### src/rtl/i3c_pkg.sv
// rtl/i3c_pkg.sv - shared encodings for the I3C SDR transfer sequencer
// Contents:
//   I3C_BCAST_ADDR     broadcast header address (7'h7E)
//   RW_WRITE / RW_READ  RW bit values appended to an address
//   cmd_op_e           PHY bit-command opcodes
//   ST_*               transfer FSM state codes
//   odd_par_bit()      T-bit for a written data byte
package i3c_pkg;

  localparam logic [6:0] I3C_BCAST_ADDR = 7'h7E;
  localparam logic       RW_WRITE       = 1'b0;
  localparam logic       RW_READ        = 1'b1;

  typedef enum logic [2:0] {
    OP_START  = 3'd0,
    OP_RSTART = 3'd1,
    OP_STOP   = 3'd2,
    OP_WRBIT  = 3'd3,
    OP_RDBIT  = 3'd4
  } cmd_op_e;

  localparam logic [3:0] ST_IDLE   = 4'd0;
  localparam logic [3:0] ST_START  = 4'd1;
  localparam logic [3:0] ST_HDR    = 4'd2;
  localparam logic [3:0] ST_HACK   = 4'd3;
  localparam logic [3:0] ST_RSTART = 4'd4;
  localparam logic [3:0] ST_ADDR   = 4'd5;
  localparam logic [3:0] ST_AACK   = 4'd6;
  localparam logic [3:0] ST_WDATA  = 4'd7;
  localparam logic [3:0] ST_WPAR   = 4'd8;
  localparam logic [3:0] ST_RDATA  = 4'd9;
  localparam logic [3:0] ST_RPAR   = 4'd10;
  localparam logic [3:0] ST_STOP   = 4'd11;

  // The SDR T-bit makes the nine-bit data+T word carry odd parity.
  function automatic logic odd_par_bit(input logic [7:0] d);
    return ~^d;
  endfunction

endpackage

### src/rtl/i3c_bit_shifter.sv
// rtl/i3c_bit_shifter.sv - 8-bit shift register with bit counter for serial phases
// Ports:
//   clk, rst_n      clock, asynchronous active-low reset
//   load, load_val  load a new byte and restart the bit count
//   shift, sin      shift left one place, sin enters at bit 0 (0 for shift-out)
//   data            current register contents
//   msb             bit currently presented for shift-out
//   last            the eighth bit of the phase is the current one
module i3c_bit_shifter (
  input  logic       clk,
  input  logic       rst_n,
  input  logic       load,
  input  logic [7:0] load_val,
  input  logic       shift,
  input  logic       sin,
  output logic [7:0] data,
  output logic       msb,
  output logic       last
);

  logic [2:0] cnt;

  always_ff @(posedge clk or negedge rst_n) begin
    if (!rst_n) begin
      data <= 8'h00;
      cnt  <= 3'd0;
    end else if (load) begin
      data <= load_val;
      cnt  <= 3'd0;
    end else if (shift) begin
      data <= {data[6:0], sin};
      cnt  <= cnt + 3'd1;
    end
  end

  assign msb  = data[7];
  assign last = (cnt == 3'd7);

endmodule

### src/rtl/i3c_sdr_xfer_ctrl.sv
// rtl/i3c_sdr_xfer_ctrl.sv - single-byte I3C SDR private transfer sequencer
// Ports:
//   clk, rst_n                  clock, asynchronous active-low reset
//   en, dyn_addr                enable (checked in IDLE only), target address
//   tx_ready, tx_data           pending TX byte from the register file
//   tx_consume                  pulse: TX byte written and ACKed
//   rd_req, rx_ready            read request pulse, RX register free
//   rx_data, rx_push            received byte and its one-cycle valid pulse
//   busy, nack_err              transfer in progress, header/address NACK pulse
//   cmd_valid/op/bit, cmd_ready PHY command channel (one outstanding)
//   cmd_done, rsp_bit           PHY completion pulse and sampled SDA
module i3c_sdr_xfer_ctrl
  import i3c_pkg::*;
#(
  parameter logic [6:0] HDR_ADDR    = I3C_BCAST_ADDR,
  parameter bit         WR_PRIORITY = 1'b1
) (
  input  logic       clk,
  input  logic       rst_n,
  input  logic       en,
  input  logic [6:0] dyn_addr,
  input  logic       tx_ready,
  input  logic [7:0] tx_data,
  output logic       tx_consume,
  input  logic       rd_req,
  input  logic       rx_ready,
  output logic [7:0] rx_data,
  output logic       rx_push,
  output logic       busy,
  output logic       nack_err,
  output logic       cmd_valid,
  output logic [2:0] cmd_op,
  output logic       cmd_bit,
  input  logic       cmd_ready,
  input  logic       cmd_done,
  input  logic       rsp_bit
);

  logic [3:0] state;
  logic       wait_done;   // a command was accepted and its cmd_done is due
  logic       rd_pend;
  logic       is_rd;
  logic [6:0] addr_q;
  logic [7:0] data_q;

  logic       done_ev;
  logic       wr_cand;
  logic       rd_cand;
  logic       start_xfer;
  logic       pick_rd;

  logic       sh_load;
  logic [7:0] sh_load_val;
  logic       sh_shift;
  logic       sh_in;
  logic [7:0] sh_data;
  logic       sh_msb;
  logic       sh_last;

  cmd_op_e    op;

  // cmd_done only counts while a command is outstanding.
  assign done_ev    = wait_done & cmd_done;
  assign wr_cand    = tx_ready;
  assign rd_cand    = rd_pend & rx_ready;
  assign start_xfer = (state == ST_IDLE) & en & (wr_cand | rd_cand);
  assign pick_rd    = rd_cand & (~wr_cand | ~WR_PRIORITY);
  assign busy       = (state != ST_IDLE);

  i3c_bit_shifter u_shifter (
    .clk      (clk),
    .rst_n    (rst_n),
    .load     (sh_load),
    .load_val (sh_load_val),
    .shift    (sh_shift),
    .sin      (sh_in),
    .data     (sh_data),
    .msb      (sh_msb),
    .last     (sh_last)
  );

  // The shifter is reloaded on the completion that ends the phase before each
  // serial phase, so its MSB is already presented when that phase's first
  // command goes out.
  always_comb begin
    sh_load     = 1'b0;
    sh_load_val = 8'h00;
    sh_shift    = 1'b0;
    sh_in       = 1'b0;
    if (done_ev) begin
      case (state)
        ST_START: begin
          sh_load     = 1'b1;
          sh_load_val = {HDR_ADDR, RW_WRITE};
        end
        ST_RSTART: begin
          sh_load     = 1'b1;
          sh_load_val = {addr_q, (is_rd ? RW_READ : RW_WRITE)};
        end
        ST_AACK: begin
          sh_load     = ~rsp_bit;
          sh_load_val = is_rd ? 8'h00 : data_q;
        end
        ST_HDR, ST_ADDR, ST_WDATA: sh_shift = 1'b1;
        ST_RDATA: begin
          sh_shift = 1'b1;
          sh_in    = rsp_bit;
        end
        default: ;
      endcase
    end
  end

  // Opcode and bit are pure functions of registered state, so they cannot
  // move while cmd_valid waits for cmd_ready.
  always_comb begin
    op      = OP_START;
    cmd_bit = 1'b0;
    case (state)
      ST_RSTART: op = OP_RSTART;
      ST_STOP:   op = OP_STOP;
      ST_HDR, ST_ADDR, ST_WDATA: begin
        op      = OP_WRBIT;
        cmd_bit = sh_msb;
      end
      ST_WPAR: begin
        op      = OP_WRBIT;
        cmd_bit = odd_par_bit(data_q);
      end
      ST_HACK, ST_AACK, ST_RDATA, ST_RPAR: op = OP_RDBIT;
      default: op = OP_START;
    endcase
  end

  assign cmd_op = op;

  always_ff @(posedge clk or negedge rst_n) begin
    if (!rst_n) begin
      state      <= ST_IDLE;
      wait_done  <= 1'b0;
      rd_pend    <= 1'b0;
      is_rd      <= 1'b0;
      addr_q     <= 7'h00;
      data_q     <= 8'h00;
      cmd_valid  <= 1'b0;
      tx_consume <= 1'b0;
      rx_push    <= 1'b0;
      rx_data    <= 8'h00;
      nack_err   <= 1'b0;
    end else begin
      tx_consume <= 1'b0;
      rx_push    <= 1'b0;
      nack_err   <= 1'b0;

      // A request arriving while one is pending is simply absorbed.
      if (start_xfer && pick_rd) begin
        rd_pend <= 1'b0;
      end else if (rd_req) begin
        rd_pend <= 1'b1;
      end

      if (cmd_valid && cmd_ready) begin
        cmd_valid <= 1'b0;
        wait_done <= 1'b1;
      end

      if (start_xfer) begin
        state     <= ST_START;
        cmd_valid <= 1'b1;
        is_rd     <= pick_rd;
        addr_q    <= dyn_addr;
        data_q    <= tx_data;
      end else if (done_ev) begin
        wait_done <= 1'b0;
        cmd_valid <= 1'b1;
        case (state)
          ST_START:  state <= ST_HDR;
          ST_HDR:    if (sh_last) state <= ST_HACK;
          ST_HACK: begin
            if (rsp_bit) begin
              state    <= ST_STOP;
              nack_err <= 1'b1;
            end else begin
              state <= ST_RSTART;
            end
          end
          ST_RSTART: state <= ST_ADDR;
          ST_ADDR:   if (sh_last) state <= ST_AACK;
          ST_AACK: begin
            if (rsp_bit) begin
              state    <= ST_STOP;
              nack_err <= 1'b1;
            end else begin
              state <= is_rd ? ST_RDATA : ST_WDATA;
            end
          end
          ST_WDATA:  if (sh_last) state <= ST_WPAR;
          ST_WPAR: begin
            state      <= ST_STOP;
            tx_consume <= 1'b1;
          end
          ST_RDATA:  if (sh_last) state <= ST_RPAR;
          ST_RPAR: begin
            state   <= ST_STOP;
            rx_data <= sh_data;
            rx_push <= 1'b1;
          end
          default: begin
            state     <= ST_IDLE;
            cmd_valid <= 1'b0;
          end
        endcase
      end
    end
  end

endmodule

### config.mk
export PLATFORM = ihp-sg13g2
export DESIGN_NAME = i3c_sdr_xfer_ctrl
export DESIGN_NICKNAME = d
export VERILOG_FILES = /design/src/rtl/i3c_pkg.sv /design/src/rtl/i3c_bit_shifter.sv /design/src/rtl/i3c_sdr_xfer_ctrl.sv
export SDC_FILE = /design/constraint.sdc
export NUM_CORES = 1
export LEC_CHECK = 0
export BUFFER_PORTS_ARGS = -buffer_cell sg13g2_buf_2
export CAP_MARGIN = 20
export CORE_MARGIN = 22
export CORE_UTILIZATION = 49
export CTS_CLUSTER_DIAMETER = 150
export DETAILED_ROUTE_END_ITERATION = 8
export PLACE_DENSITY = 0.73
export SYNTH_ARGS = -nofsm -noshare
export SYNTH_HDL_FRONTEND = slang
export SYNTH_SLANG_ARGS = --single-unit
### constraint.sdc
create_clock -name clk -period 1.6 [get_ports clk]
set_input_delay 0.16 -clock clk [delete_from_list [all_inputs] [get_ports clk]]
set_output_delay 0.16 -clock clk [all_outputs]
set_load 0.01 [all_outputs]
### ihp-sg13g2_excerpts/config.mk
# Some lines of ihp-sg13g2/config.mk
# A value set with ?= is a default, which the design's own settings replace.
export DONT_USE_CELLS += \
sg13g2_lgcp_1 \
sg13g2_sighold \
sg13g2_slgcp_1 \
sg13g2_dfrbp_2
export IO_PLACER_V ?= Metal2
export IO_PLACER_H ?= Metal3
export CORE_MARGIN ?= 17.5
export PLACE_DENSITY ?= 0.65
export MIN_ROUTING_LAYER    ?= Metal2
export MAX_ROUTING_LAYER    ?= Metal5
### ihp-sg13g2_excerpts/tech.lef
# Some lines of ihp-sg13g2/lef/sg13g2_tech.lef
LAYER Metal1
  TYPE ROUTING ;
  DIRECTION HORIZONTAL ;
  PITCH 0.42 ;
  WIDTH 0.16 ;
END Metal1
LAYER Metal2
  TYPE ROUTING ;
  DIRECTION VERTICAL ;
  PITCH 0.48 ;
  WIDTH 0.20 ;
END Metal2
LAYER Metal3
  TYPE ROUTING ;
  DIRECTION HORIZONTAL ;
  PITCH 0.42 ;
  WIDTH 0.20 ;
END Metal3
LAYER Metal4
  TYPE ROUTING ;
  DIRECTION VERTICAL ;
  PITCH 0.48 ;
  WIDTH 0.20 ;
END Metal4
LAYER Metal5
  TYPE ROUTING ;
  DIRECTION HORIZONTAL ;
  PITCH 0.42 ;
  WIDTH 0.20 ;
END Metal5
# Some lines of ihp-sg13g2/lef/sg13g2_stdcell.lef
SITE CoreSite
  CLASS CORE ;
  SIZE 0.48 BY 3.78 ;
END CoreSite
### ihp-sg13g2_excerpts/setRC.tcl
# Some lines of ihp-sg13g2/setRC.tcl
# Resistance in kohm and capacitance in pF, per um of wire. Final timing uses extracted values instead.
set_layer_rc -layer Metal2 -resistance 2.53519E-03 -capacitance 1.69121E-04
set_layer_rc -layer Metal3 -resistance 1.54329E-03 -capacitance 1.82832E-04
set_layer_rc -layer Metal4 -resistance 6.31424E-04 -capacitance 1.66454E-04
set_layer_rc -layer Metal5 -resistance 6.84051E-04 -capacitance 8.57431E-05
set_wire_rc -signal -resistance 2.07259E-03 -capacitance 1.73072E-04
set_wire_rc -clock -resistance 2.48603E-03 -capacitance 1.44812E-04
### ihp-sg13g2_excerpts/cells.lib
/* Parts of the Liberty data used for synthesis and timing (excerpt, values as in the source). It
   holds, for a selection of cell families, the type with the most instances after synthesis. It
   also covers part of the worst setup path after synthesis. Delay tables are given for some arcs of
   that path, cut to the rows and columns near its slews and loads. Where several tables fit an
   arc's edges, the slowest sets its delay; tables that set no delay on this path are left out. The
   other tables are samples, cut to their first index points. Everything else is left out. */
/* ihp-sg13g2/lib/sg13g2_stdcell_typ_1p20V_25C.lib */
library (sg13g2_stdcell_typ_1p20V_25C) {
  delay_model : table_lookup;
  capacitive_load_unit (1,pf);
  leakage_power_unit : "1pW";
  time_unit : "1ns";
  voltage_unit : "1V";
  nom_temperature : 25;
  nom_voltage : 1.2;
  operating_conditions (sg13g2_stdcell_typ_1p20V_25C) {
    process : 1;
    temperature : 25;
    voltage : 1.2;
  }
  power_lut_template (POWER_7x7ds1) {
    variable_1 : input_transition_time;
    variable_2 : total_output_net_capacitance;
  }
  lu_table_template (TIMING_DELAY_7x7ds1) {
    variable_1 : input_net_transition;
    variable_2 : total_output_net_capacitance;
  }
  power_lut_template (passive_POWER_7x1ds1) {
    variable_1 : input_transition_time;
  }
  cell (sg13g2_a21oi_1) {
    area : 9.072;
    cell_leakage_power : 114.477;
    pin (Y) {
      direction : "output";
      function : "!((A1*A2)+B1)";
    }
    pin (A1) {
      direction : "input";
      capacitance : 0.00301392;
      rise_capacitance : 0.00298592;
      fall_capacitance : 0.00304192;
    }
    pin (A2) {
      direction : "input";
      capacitance : 0.00304949;
      rise_capacitance : 0.00309582;
      fall_capacitance : 0.00300316;
    }
    pin (B1) {
      direction : "input";
      capacitance : 0.00287829;
      rise_capacitance : 0.0029488;
      fall_capacitance : 0.00280779;
    }
  }
  cell (sg13g2_and2_1) {
    area : 9.072;
    pin (X) {
      direction : "output";
      function : "(A*B)";
      timing () {
        related_pin : "B";
        timing_sense : positive_unate;
        timing_type : combinational;
        cell_fall (TIMING_DELAY_7x7ds1) {
          index_1 ("0.0186, 0.0966, 0.174");
          index_2 ("0.001, 0.0234");
          values ( \
            "0.0614448, 0.117965", \
            "0.0973659, 0.155017", \
            "0.120862, 0.179861" \
          );
        }
      }
    }
    pin (A) {
      direction : "input";
      capacitance : 0.00254256;
      rise_capacitance : 0.00254437;
      fall_capacitance : 0.00254074;
    }
    pin (B) {
      direction : "input";
      capacitance : 0.00253612;
      rise_capacitance : 0.0025895;
      fall_capacitance : 0.00248274;
    }
  }
  cell (sg13g2_buf_8) {
    area : 23.5872;
    pin (X) {
      direction : "output";
      function : "A";
      timing () {
        related_pin : "A";
        timing_sense : positive_unate;
        timing_type : combinational;
        cell_rise (TIMING_DELAY_7x7ds1) {
          index_1 ("0.0186, 0.0966");
          index_2 ("0.001, 0.1872");
          values ( \
            "0.0558704, 0.128711", \
            "0.0936785, 0.167695" \
          );
        }
      }
    }
    pin (A) {
      direction : "input";
      capacitance : 0.00856578;
      rise_capacitance : 0.00870885;
      fall_capacitance : 0.00842272;
    }
  }
  cell (sg13g2_dfrbpq_1) {
    area : 48.9888;
    cell_leakage_power : 510.516;
    pin (Q) {
      direction : "output";
      function : "IQ";
    }
    pin (CLK) {
      direction : "input";
      capacitance : 0.00276968;
      rise_capacitance : 0.00296935;
      fall_capacitance : 0.00253673;
      internal_power () {
        rise_power (passive_POWER_7x1ds1) {
          index_1 ("0.0186, 0.0966");
          values ( \
            "0.0110468, 0.0106605" \
          );
        }
      }
    }
    pin (D) {
      direction : "input";
      capacitance : 0.00141962;
      rise_capacitance : 0.00140953;
      fall_capacitance : 0.00142972;
    }
    pin (RESET_B) {
      direction : "input";
      capacitance : 0.00508666;
      rise_capacitance : 0.00509659;
      fall_capacitance : 0.00507838;
    }
    ff (IQ,IQN) {
      clear : "RESET_B'";
      clocked_on : "CLK";
      next_state : "D";
    }
  }
  cell (sg13g2_mux2_1) {
    area : 18.144;
    cell_leakage_power : 246.339;
    pin (X) {
      direction : "output";
      function : "(!S*A0)+(S*A1)";
      timing () {
        related_pin : "S";
        timing_sense : negative_unate;
        timing_type : combinational;
        when : "(A0 * !A1)";
        cell_fall (TIMING_DELAY_7x7ds1) {
          index_1 ("0.174, 0.3294");
          index_2 ("0.001, 0.0234");
          values ( \
            "0.193266, 0.259153", \
            "0.223782, 0.289763" \
          );
        }
      }
      internal_power () {
        related_pin : "S";
        rise_power (POWER_7x7ds1) {
          index_1 ("0.0186, 0.0966, 0.174");
          index_2 ("0.001, 0.0234");
          values ( \
            "0.00907677, 0.00945737", \
            "0.00898543, 0.00934673", \
            "0.00895423, 0.00924473" \
          );
        }
      }
    }
    pin (A0) {
      direction : "input";
      capacitance : 0.00278055;
      rise_capacitance : 0.00282301;
      fall_capacitance : 0.00273808;
    }
    pin (A1) {
      direction : "input";
      capacitance : 0.00288461;
      rise_capacitance : 0.0029269;
      fall_capacitance : 0.00284232;
    }
    pin (S) {
      direction : "input";
      capacitance : 0.00505031;
      rise_capacitance : 0.00509659;
      fall_capacitance : 0.00500403;
    }
  }
  cell (sg13g2_nand3_1) {
    area : 9.072;
    pin (Y) {
      direction : "output";
      function : "!(A*B*C)";
      timing () {
        related_pin : "C";
        timing_sense : negative_unate;
        timing_type : combinational;
        cell_fall (TIMING_DELAY_7x7ds1) {
          index_1 ("0.0186, 0.0966");
          index_2 ("0.001, 0.0234");
          values ( \
            "0.0571511, 0.192513", \
            "0.0828929, 0.223763" \
          );
        }
      }
    }
    pin (A) {
      direction : "input";
      capacitance : 0.00287977;
      rise_capacitance : 0.00291574;
      fall_capacitance : 0.0028438;
    }
    pin (B) {
      direction : "input";
      capacitance : 0.00300949;
      rise_capacitance : 0.00311491;
      fall_capacitance : 0.00290407;
    }
    pin (C) {
      direction : "input";
      capacitance : 0.00297917;
      rise_capacitance : 0.00310025;
      fall_capacitance : 0.00285809;
    }
  }
  cell (sg13g2_nor2_1) {
    area : 7.2576;
    cell_leakage_power : 82.9235;
    pin (Y) {
      direction : "output";
      function : "!(A+B)";
    }
    pin (A) {
      direction : "input";
      capacitance : 0.00304068;
      rise_capacitance : 0.00301218;
      fall_capacitance : 0.00306918;
    }
    pin (B) {
      direction : "input";
      capacitance : 0.00291906;
      rise_capacitance : 0.00299277;
      fall_capacitance : 0.00284534;
    }
  }
  cell (sg13g2_nor2b_2) {
    area : 12.7008;
    pin (Y) {
      direction : "output";
      function : "!(A+!B_N)";
      timing () {
        related_pin : "B_N";
        timing_sense : positive_unate;
        timing_type : combinational;
        cell_rise (TIMING_DELAY_7x7ds1) {
          index_1 ("0.0186, 0.0966, 0.174");
          index_2 ("0.001, 0.0468");
          values ( \
            "0.0785573, 0.213982", \
            "0.116584, 0.252127", \
            "0.14183, 0.278166" \
          );
        }
      }
    }
    pin (A) {
      direction : "input";
      capacitance : 0.00567165;
      rise_capacitance : 0.00582798;
      fall_capacitance : 0.00551533;
    }
    pin (B_N) {
      direction : "input";
      capacitance : 0.00268047;
      rise_capacitance : 0.00272502;
      fall_capacitance : 0.00263592;
    }
  }
  cell (sg13g2_o21ai_1) {
    area : 9.072;
    cell_leakage_power : 126.64;
    pin (Y) {
      direction : "output";
      function : "!((A1+A2)*B1)";
    }
    pin (A1) {
      direction : "input";
      capacitance : 0.00337155;
      rise_capacitance : 0.00346418;
      fall_capacitance : 0.00327892;
    }
    pin (A2) {
      direction : "input";
      capacitance : 0.0033406;
      rise_capacitance : 0.00352754;
      fall_capacitance : 0.00315366;
    }
    pin (B1) {
      direction : "input";
      capacitance : 0.00320963;
      rise_capacitance : 0.00329962;
      fall_capacitance : 0.00311964;
    }
  }
}
After elaboration in Yosys (flattened, before gate mapping)
Index checks and enable logic that the tools add are counted.
{"block": "totals", "ff_bits": 45, "inputBits": 24, "out_inout_bits": 17, "wordCells": 103}
{"block": "op_classes", "add_sub_neg": 1, "n_eq_ne": 16, "n_mux": 45, "bitwise_logic": 9, "n_reduce_logical": 19}
{"operator": "$mux W4", "n": 9}
{"operator": "$pmux W4 S9", "n": 1}
{"operator": "$mux W8", "n": 4}
{"operator": "$mux W1", "n": 25}
{"operator": "$pmux W8 S3", "n": 1}
{"operator": "$eq A4 B3 Y1 const B", "n": 4}
{"operator": "$eq A4 B4 Y1 const B", "n": 4}
{"operator": "$ne A3 B3 Y1 const B", "n": 4}
{"operator": "$pmux W3 S4", "n": 1}
{"operator": "$reduce_or A4 Y1", "n": 3}
{"operator": "$reduce_or A10 Y1", "n": 1}
{"operator": "$eq A4 B2 Y1 const B", "n": 2}
{"operator": "$reduce_xnor A8 Y1", "n": 1}
{"operator": "$mux W3", "n": 2}
{"operator": "$reduce_bool A2 Y1", "n": 3}
{"operator": "$reduce_or A2 Y1", "n": 3}
{"operator": "$and A1 B1 Y1", "n": 5}
{"operator": "$reduce_and A5 Y1", "n": 1}
{"operator": "$eq A4 B1 Y1 const B", "n": 1}
{"operator": "$logic_not A4 Y1", "n": 1}
{"operator": "$pmux W1 S2", "n": 2}
{"operator": "$reduce_bool A4 Y1", "n": 1}
{"operator": "$add A3 B1 Y3 const B", "n": 1}
{"operator": "$eq A3 B3 Y1 const B", "n": 1}
{"operator": "6 further kinds", "n": 9}

Depth between registers and ports, before layout
{"block": "logic_depth", "word_depth": 6, "mapped_depth": 7, "mapped_depth_nobuf": 5}

Modules after synthesis
From an unflattened synthesis, not the netlist that was laid out.
{"block": "unflattened", "cells_unflattened": 236, "area_unflattened_um2": 4396.0}
{"mod": "i3c_sdr_xfer_ctrl", "n_inst": 1, "cells_per_inst": 179, "area_each_um2": 3383.6, "seq_area_each_um2": 1665.6}
{"mod": "i3c_bit_shifter", "n_inst": 1, "cells_per_inst": 57, "area_each_um2": 1012.4, "seq_area_each_um2": 538.9}

Least setup slack after synthesis
Ideal clock, no wire load.
{"block": "synth_path", "kind": "register -> register", "startpoint": "reg state[3]", "endpoint": "reg state[0]", "setup_ns": 0.122, "t_arrival_ns": 1.079, "required_ns": 1.478, "setup_slack_ns": 0.398, "path_stages_with_launch": 7, "n_path_buf": 1, "period_less_slack_ns": 1.202, "cell_sequence": "dfrbpq_1 -> buf_8 -> nor2b_2 -> nand3_1 -> and2_1 -> o21ai_1 -> mux2_1"}
{"block": "synth_via", "elab_chain_len": 5, "elab_cells_between_ends": 23, "cone_classes": "14 x eq/ne; 3 x mux; 2 x bitwise; 4 x reduce/logical"}
{"item": "from (decl)", "line": "i3c_sdr_xfer_ctrl.sv:39", "source": "logic [3:0] state;"}
{"item": "from (signal assigned)", "line": "i3c_sdr_xfer_ctrl.sv:194", "source": "state <= is_rd ? ST_RDATA : ST_WDATA;"}
{"item": "$eq A4 B4 Y1 / $logic_not A4 Y1 (equally long branches)", "line": "i3c_sdr_xfer_ctrl.sv:176, i3c_sdr_xfer_ctrl.sv:66"}
{"item": "$reduce_or A2 Y1 (no line) / $and A1 B1 Y1 (equally long branches)"}
{"item": "$pmux W4 S9 / $and A1 B1 Y1 (equally long branches)", "line": "i3c_sdr_xfer_ctrl.sv:176, i3c_sdr_xfer_ctrl.sv:66"}
{"item": "$mux W4 (tied with other cells)", "line": "i3c_sdr_xfer_ctrl.sv:173", "source": "end else if (done_ev) begin"}
{"item": "$mux W4 / $reduce_and A5 Y1 (equally long branches)"}
Parallel ways exist; a longest one is shown, timed or not. The select of a mux whose other input is x is not followed.
A chain may end at the register's enable or synchronous reset.

Worst setup path after layout
{"block": "layout_path", "startpoint": "reg state[0]", "endpoint": "reg state[2]"}
Same word-level chain as after synthesis.

Use of the excerpt's cells after synthesis
{"cell_type": "dfrbpq_1", "n": 45, "area_um2": 2204.5}
{"cell_type": "mux2_1", "n": 27, "area_um2": 489.9}
{"cell_type": "o21ai_1", "n": 20, "area_um2": 181.4}
{"cell_type": "a21oi_1", "n": 17, "area_um2": 154.2}
{"cell_type": "nor2_1", "n": 16, "area_um2": 116.1}
{"cell_type": "nand3_1", "n": 9, "area_um2": 81.6}
{"cell_type": "and2_1", "n": 5, "area_um2": 45.4}
{"cell_type": "buf_8", "n": 2, "area_um2": 47.2}
{"cell_type": "nor2b_2", "n": 1, "area_um2": 12.7}
{"cell_type": "types not in the excerpt (20)", "n": 105, "area_um2": 1035.5}
{"cell_type": "all cells", "n": 247, "area_um2": 4368.6}

Slew, load and delay along the worst setup path after synthesis
Ideal clock, no wire load.
{"block": "synth_launch", "kind": "register -> register", "launch_clk_at_ns": 0.0000}
{"cell_type": "dfrbpq_1", "arc": "CLK -> Q", "edges": "rise -> rise", "input_slew_ns": 0.0000, "output_load_pF": 0.0087, "cell_delay_ns": 0.1698, "out_arrival_ns": 0.1698}
{"cell_type": "buf_8", "arc": "A -> X", "edges": "rise -> rise", "input_slew_ns": 0.0467, "output_load_pF": 0.0314, "cell_delay_ns": 0.0815, "out_arrival_ns": 0.2512}
{"cell_type": "nor2b_2", "arc": "B_N -> Y", "edges": "rise -> rise", "input_slew_ns": 0.0303, "output_load_pF": 0.0154, "cell_delay_ns": 0.1269, "out_arrival_ns": 0.3781}
{"cell_type": "nand3_1", "arc": "C -> Y", "edges": "rise -> fall", "input_slew_ns": 0.0870, "output_load_pF": 0.0113, "cell_delay_ns": 0.1443, "out_arrival_ns": 0.5224}
{"cell_type": "and2_1", "arc": "B -> X", "edges": "fall -> fall", "input_slew_ns": 0.1275, "output_load_pF": 0.0121, "cell_delay_ns": 0.1356, "out_arrival_ns": 0.6580}
{"cell_type": "o21ai_1", "arc": "A1 -> Y", "edges": "fall -> rise", "input_slew_ns": 0.0497, "output_load_pF": 0.0204, "cell_delay_ns": 0.2153, "out_arrival_ns": 0.8732}
{"cell_type": "mux2_1", "arc": "S -> X", "edges": "rise -> fall", "input_slew_ns": 0.2335, "output_load_pF": 0.0014, "cell_delay_ns": 0.2062, "out_arrival_ns": 1.0794}
{"block": "synth_capture", "t_arrival_ns": 1.0794, "required_ns": 1.4776, "setup_slack_ns": 0.3981}

==> out/summary.txt <==
n_taps - 0
worst hold path class - in -> reg
CTS resizes - 0
root buf cell - buf_4
first-pass GRT wire length - 11,600 µm
Initial Utilization - 51.2%
Slew Viols, Final - 0
WHS Path Cells - 2
Synth warnings - 1
fraction of layout cells with a size suffix above 1 - 17.6%
antenna viol nets, final - 0
Worst-Margin Slew - 285 ps
hold_sp - tx_ready
Leakage Power - 243 nW
post-cts hold buffer count - 0
DP Area - 4800 µm²
# diodes - 0
Distinct cells, synth - 29
most common cell in the netlist - dfrbpq_1
WP buf/inv - 1
WL per Instance - 23.7 µm
Synth top area share - 50.5%
setup_tns - 0 ps
Num CTS Buffers - 9
Relative slew margins - 88.6%
drt drc - 0
Die W - 138 µm
Worst Setup Start Kind - register
Vert. Die Dim - 138 µm
WL Metal4 - 270 µm
Worst path depth - 6
Mapped Cells - 247
vias in the first global route - 1,929
CP top delay family - compound AO/OA/AOI/OAI gates
Reg2Reg Launch Point - state[0]
status - complete, no violations
Avg Cell Area, Syn - 17.7 µm²
fmax - 690 MHz
Critical Path AT - 1570 ps
initial antenna violation count - 0
critical path, cell by cell - buf_2 > nor2b_1 > a22oi_1 > and2_1 > o21ai_1 > mux2_1
Power Dens Cells - 868 nW/µm²
Routed WL - 7410 µm
maximum vdd drop - 7.43 mV
Setup violations, final - 0
Buffers on Ports - 40
fin crit period - 1450 ps
Fin Clk Skew - 6.88 ps
Overflow after GRT - 0
critical path capture point type - register
Critical Path Fanout Max - 7
top post-synthesis cells by area - dfrbpq_1, mux2_1, o21ai_1, a21oi_1, a22oi_1
CTS clk-pin slew, worst paths - 40 ps
All-Layer GR Usage - 5.55%
area of the core - 8530 µm²
Slowest cell on crit path - o21ai_1
H-tree level count - 3
FF+latch count, synth - 45
row cnt - 24
RSZ-0062 raised after global routing - false
GP Congestion - 0.504
Final Hold Fails - 0
crit-path max cell delay - 260 ps
clock sink total - 45
Crit Path Category - reg -> reg
Setup crit end - state[2]
worst r2r path cells - 6
nets - 336
Top-Level Pins - 41
R2R Path End - state[2]
final worst-path cycle share - 90.6%
Mapped Area - 4370 µm²
buffers from clock root to sink, at most - 2
total iterations of the first detailed-routing run - 4
pin count of the biggest net entering global routing - 9
Vias - 1,864
die area - 19,200 µm²
DP HPWL - 5940 µm
CTS tree - built
Yosys top cell by area - dfrbpq_1
setup slack, reg-to-reg - 150 ps
Critical Path Start - state[0]
sequential-to-total area share from yosys stat - 50.5%
commonest cells in the netlist - dfrbpq_1, mux2_1, o21ai_1, a21oi_1
Metal3 WL - 3440 µm
pins over their fanout limit - 0
wl on Metal2 - 3700 µm
worst skew pair latency - 230 ps
via/cell ratio - 5.96
fin area - 4940 µm²
number of DRC violations after detailed-routing iteration 0 - 89
total of max-cap violations - 0
P&R area growth vs syn - 13.2%
CP Data Required Time - 1720 ps
Top FF cell, synth - dfrbpq_1
syn nets - 271
setup bufs post-CTS - 0
[through the flow]
step	utilization [%]	hold slack [ps]	std cells	setup WS, ps	power, W
2_1_floorplan	-	239	247	398	0.00346
3_3_place_gp	56.2	286	301	257	0.00385
3_5_place_dp	56.2	308	301	189	0.00387
4_1_cts	57.9	74.6	313	109	0.00433
5_1_grt	57.9	69.0	313	0.702	0.00456
6_report	57.9	93.5	313	150	0.00429
[layer usage]
layer   vias to the layer above  global-route usage [%]  part of all wire, %
Metal5                        -                       0                    0
Metal4                        0                   0.339                  3.6
Metal3                       46                    9.19                   46
Metal2                      782                    13.2                   50
Metal1                     1036                       -                    -
[power by group]
part | switching, W | internal, W
combinational | 0.000744 | 0.000735
clock | 0.000236 | 0.000212
sequential | 0.000234 | 0.00213
total | 0.00121 | 0.00308
[flip-flops by register name, indices dropped and copies added, names as in the netlist, 3 cells and up]
register / count
state: 4
data_q: 8
u_shifter.data: 8
addr_q: 7
rx_data: 8
u_shifter.cnt: 3
[kinds of logic (layout without fill, tap and decap cells)]
logic type | after synthesis | count (layout) | share of synthesized area (%)
AOI/OAI and AO/OA | 60 | 60 | 13.9
xor gates and xnor gates | 9 | 9 | 2.99
buffers and inverters | 30 | 96 | 5.27
DFF | 45 | 45 | 50.5
muxes | 27 | 27 | 11.2
and+or+nand+nor | 76 | 76 | 16.1
[cell usage in the layout, fill, tap and decap left out, types with 4 or more instances in the layout]
| cell type | netlist | layout |
|---|---|---|
| nand3b_1 | 8 | 8 |
| nand4_1 | 4 | 4 |
| nor2_1 | 16 | 16 |
| a22oi_1 | 13 | 13 |
| a21o_1 | 7 | 7 |
| nand2_1 | 12 | 12 |
| mux2_1 | 27 | 27 |
| nor2b_1 | 6 | 6 |
| xnor2_1 | 8 | 8 |
| inv_1 | 16 | 18 |
| a21oi_1 | 17 | 17 |
| and2_1 | 5 | 5 |
| buf_2 | 5 | 42 |
| buf_4 | 0 | 9 |
| dfrbpq_1 | 45 | 45 |
| buf_1 | 7 | 26 |
| nand3_1 | 9 | 9 |
| o21ai_1 | 20 | 20 |
| nor3_1 | 8 | 8 |
[worst reg2reg max path: stages (launching register included)]
cell and delay (ps):
dfrbpq_1 240, buf_2 140, nor2b_1 150, a22oi_1 160
and2_1 150, o21ai_1 260, mux2_1 220
[area by class of cell]
class | instances | area, µm²
clock buffer | 9 | 131
clock inverter | 3 | 16.3
fill | 487 | 3590
inverter | 16 | 88.9
multi-input combinational | 172 | 1930
sequential | 45 | 2200
timing repair buffer | 68 | 570
[worst min-delay path by stage]
| stage | slack (ps) | end |
|---|---|---|
| global placement | 290 | wait_done |
| global route | 70 | is_rd |
| CTS | 70 | is_rd |
| detailed placement | 310 | u_shifter.data[0] |
| finish | 90 | is_rd |
| floorplan | 240 | is_rd |
(Power assumes the default switching activity.)
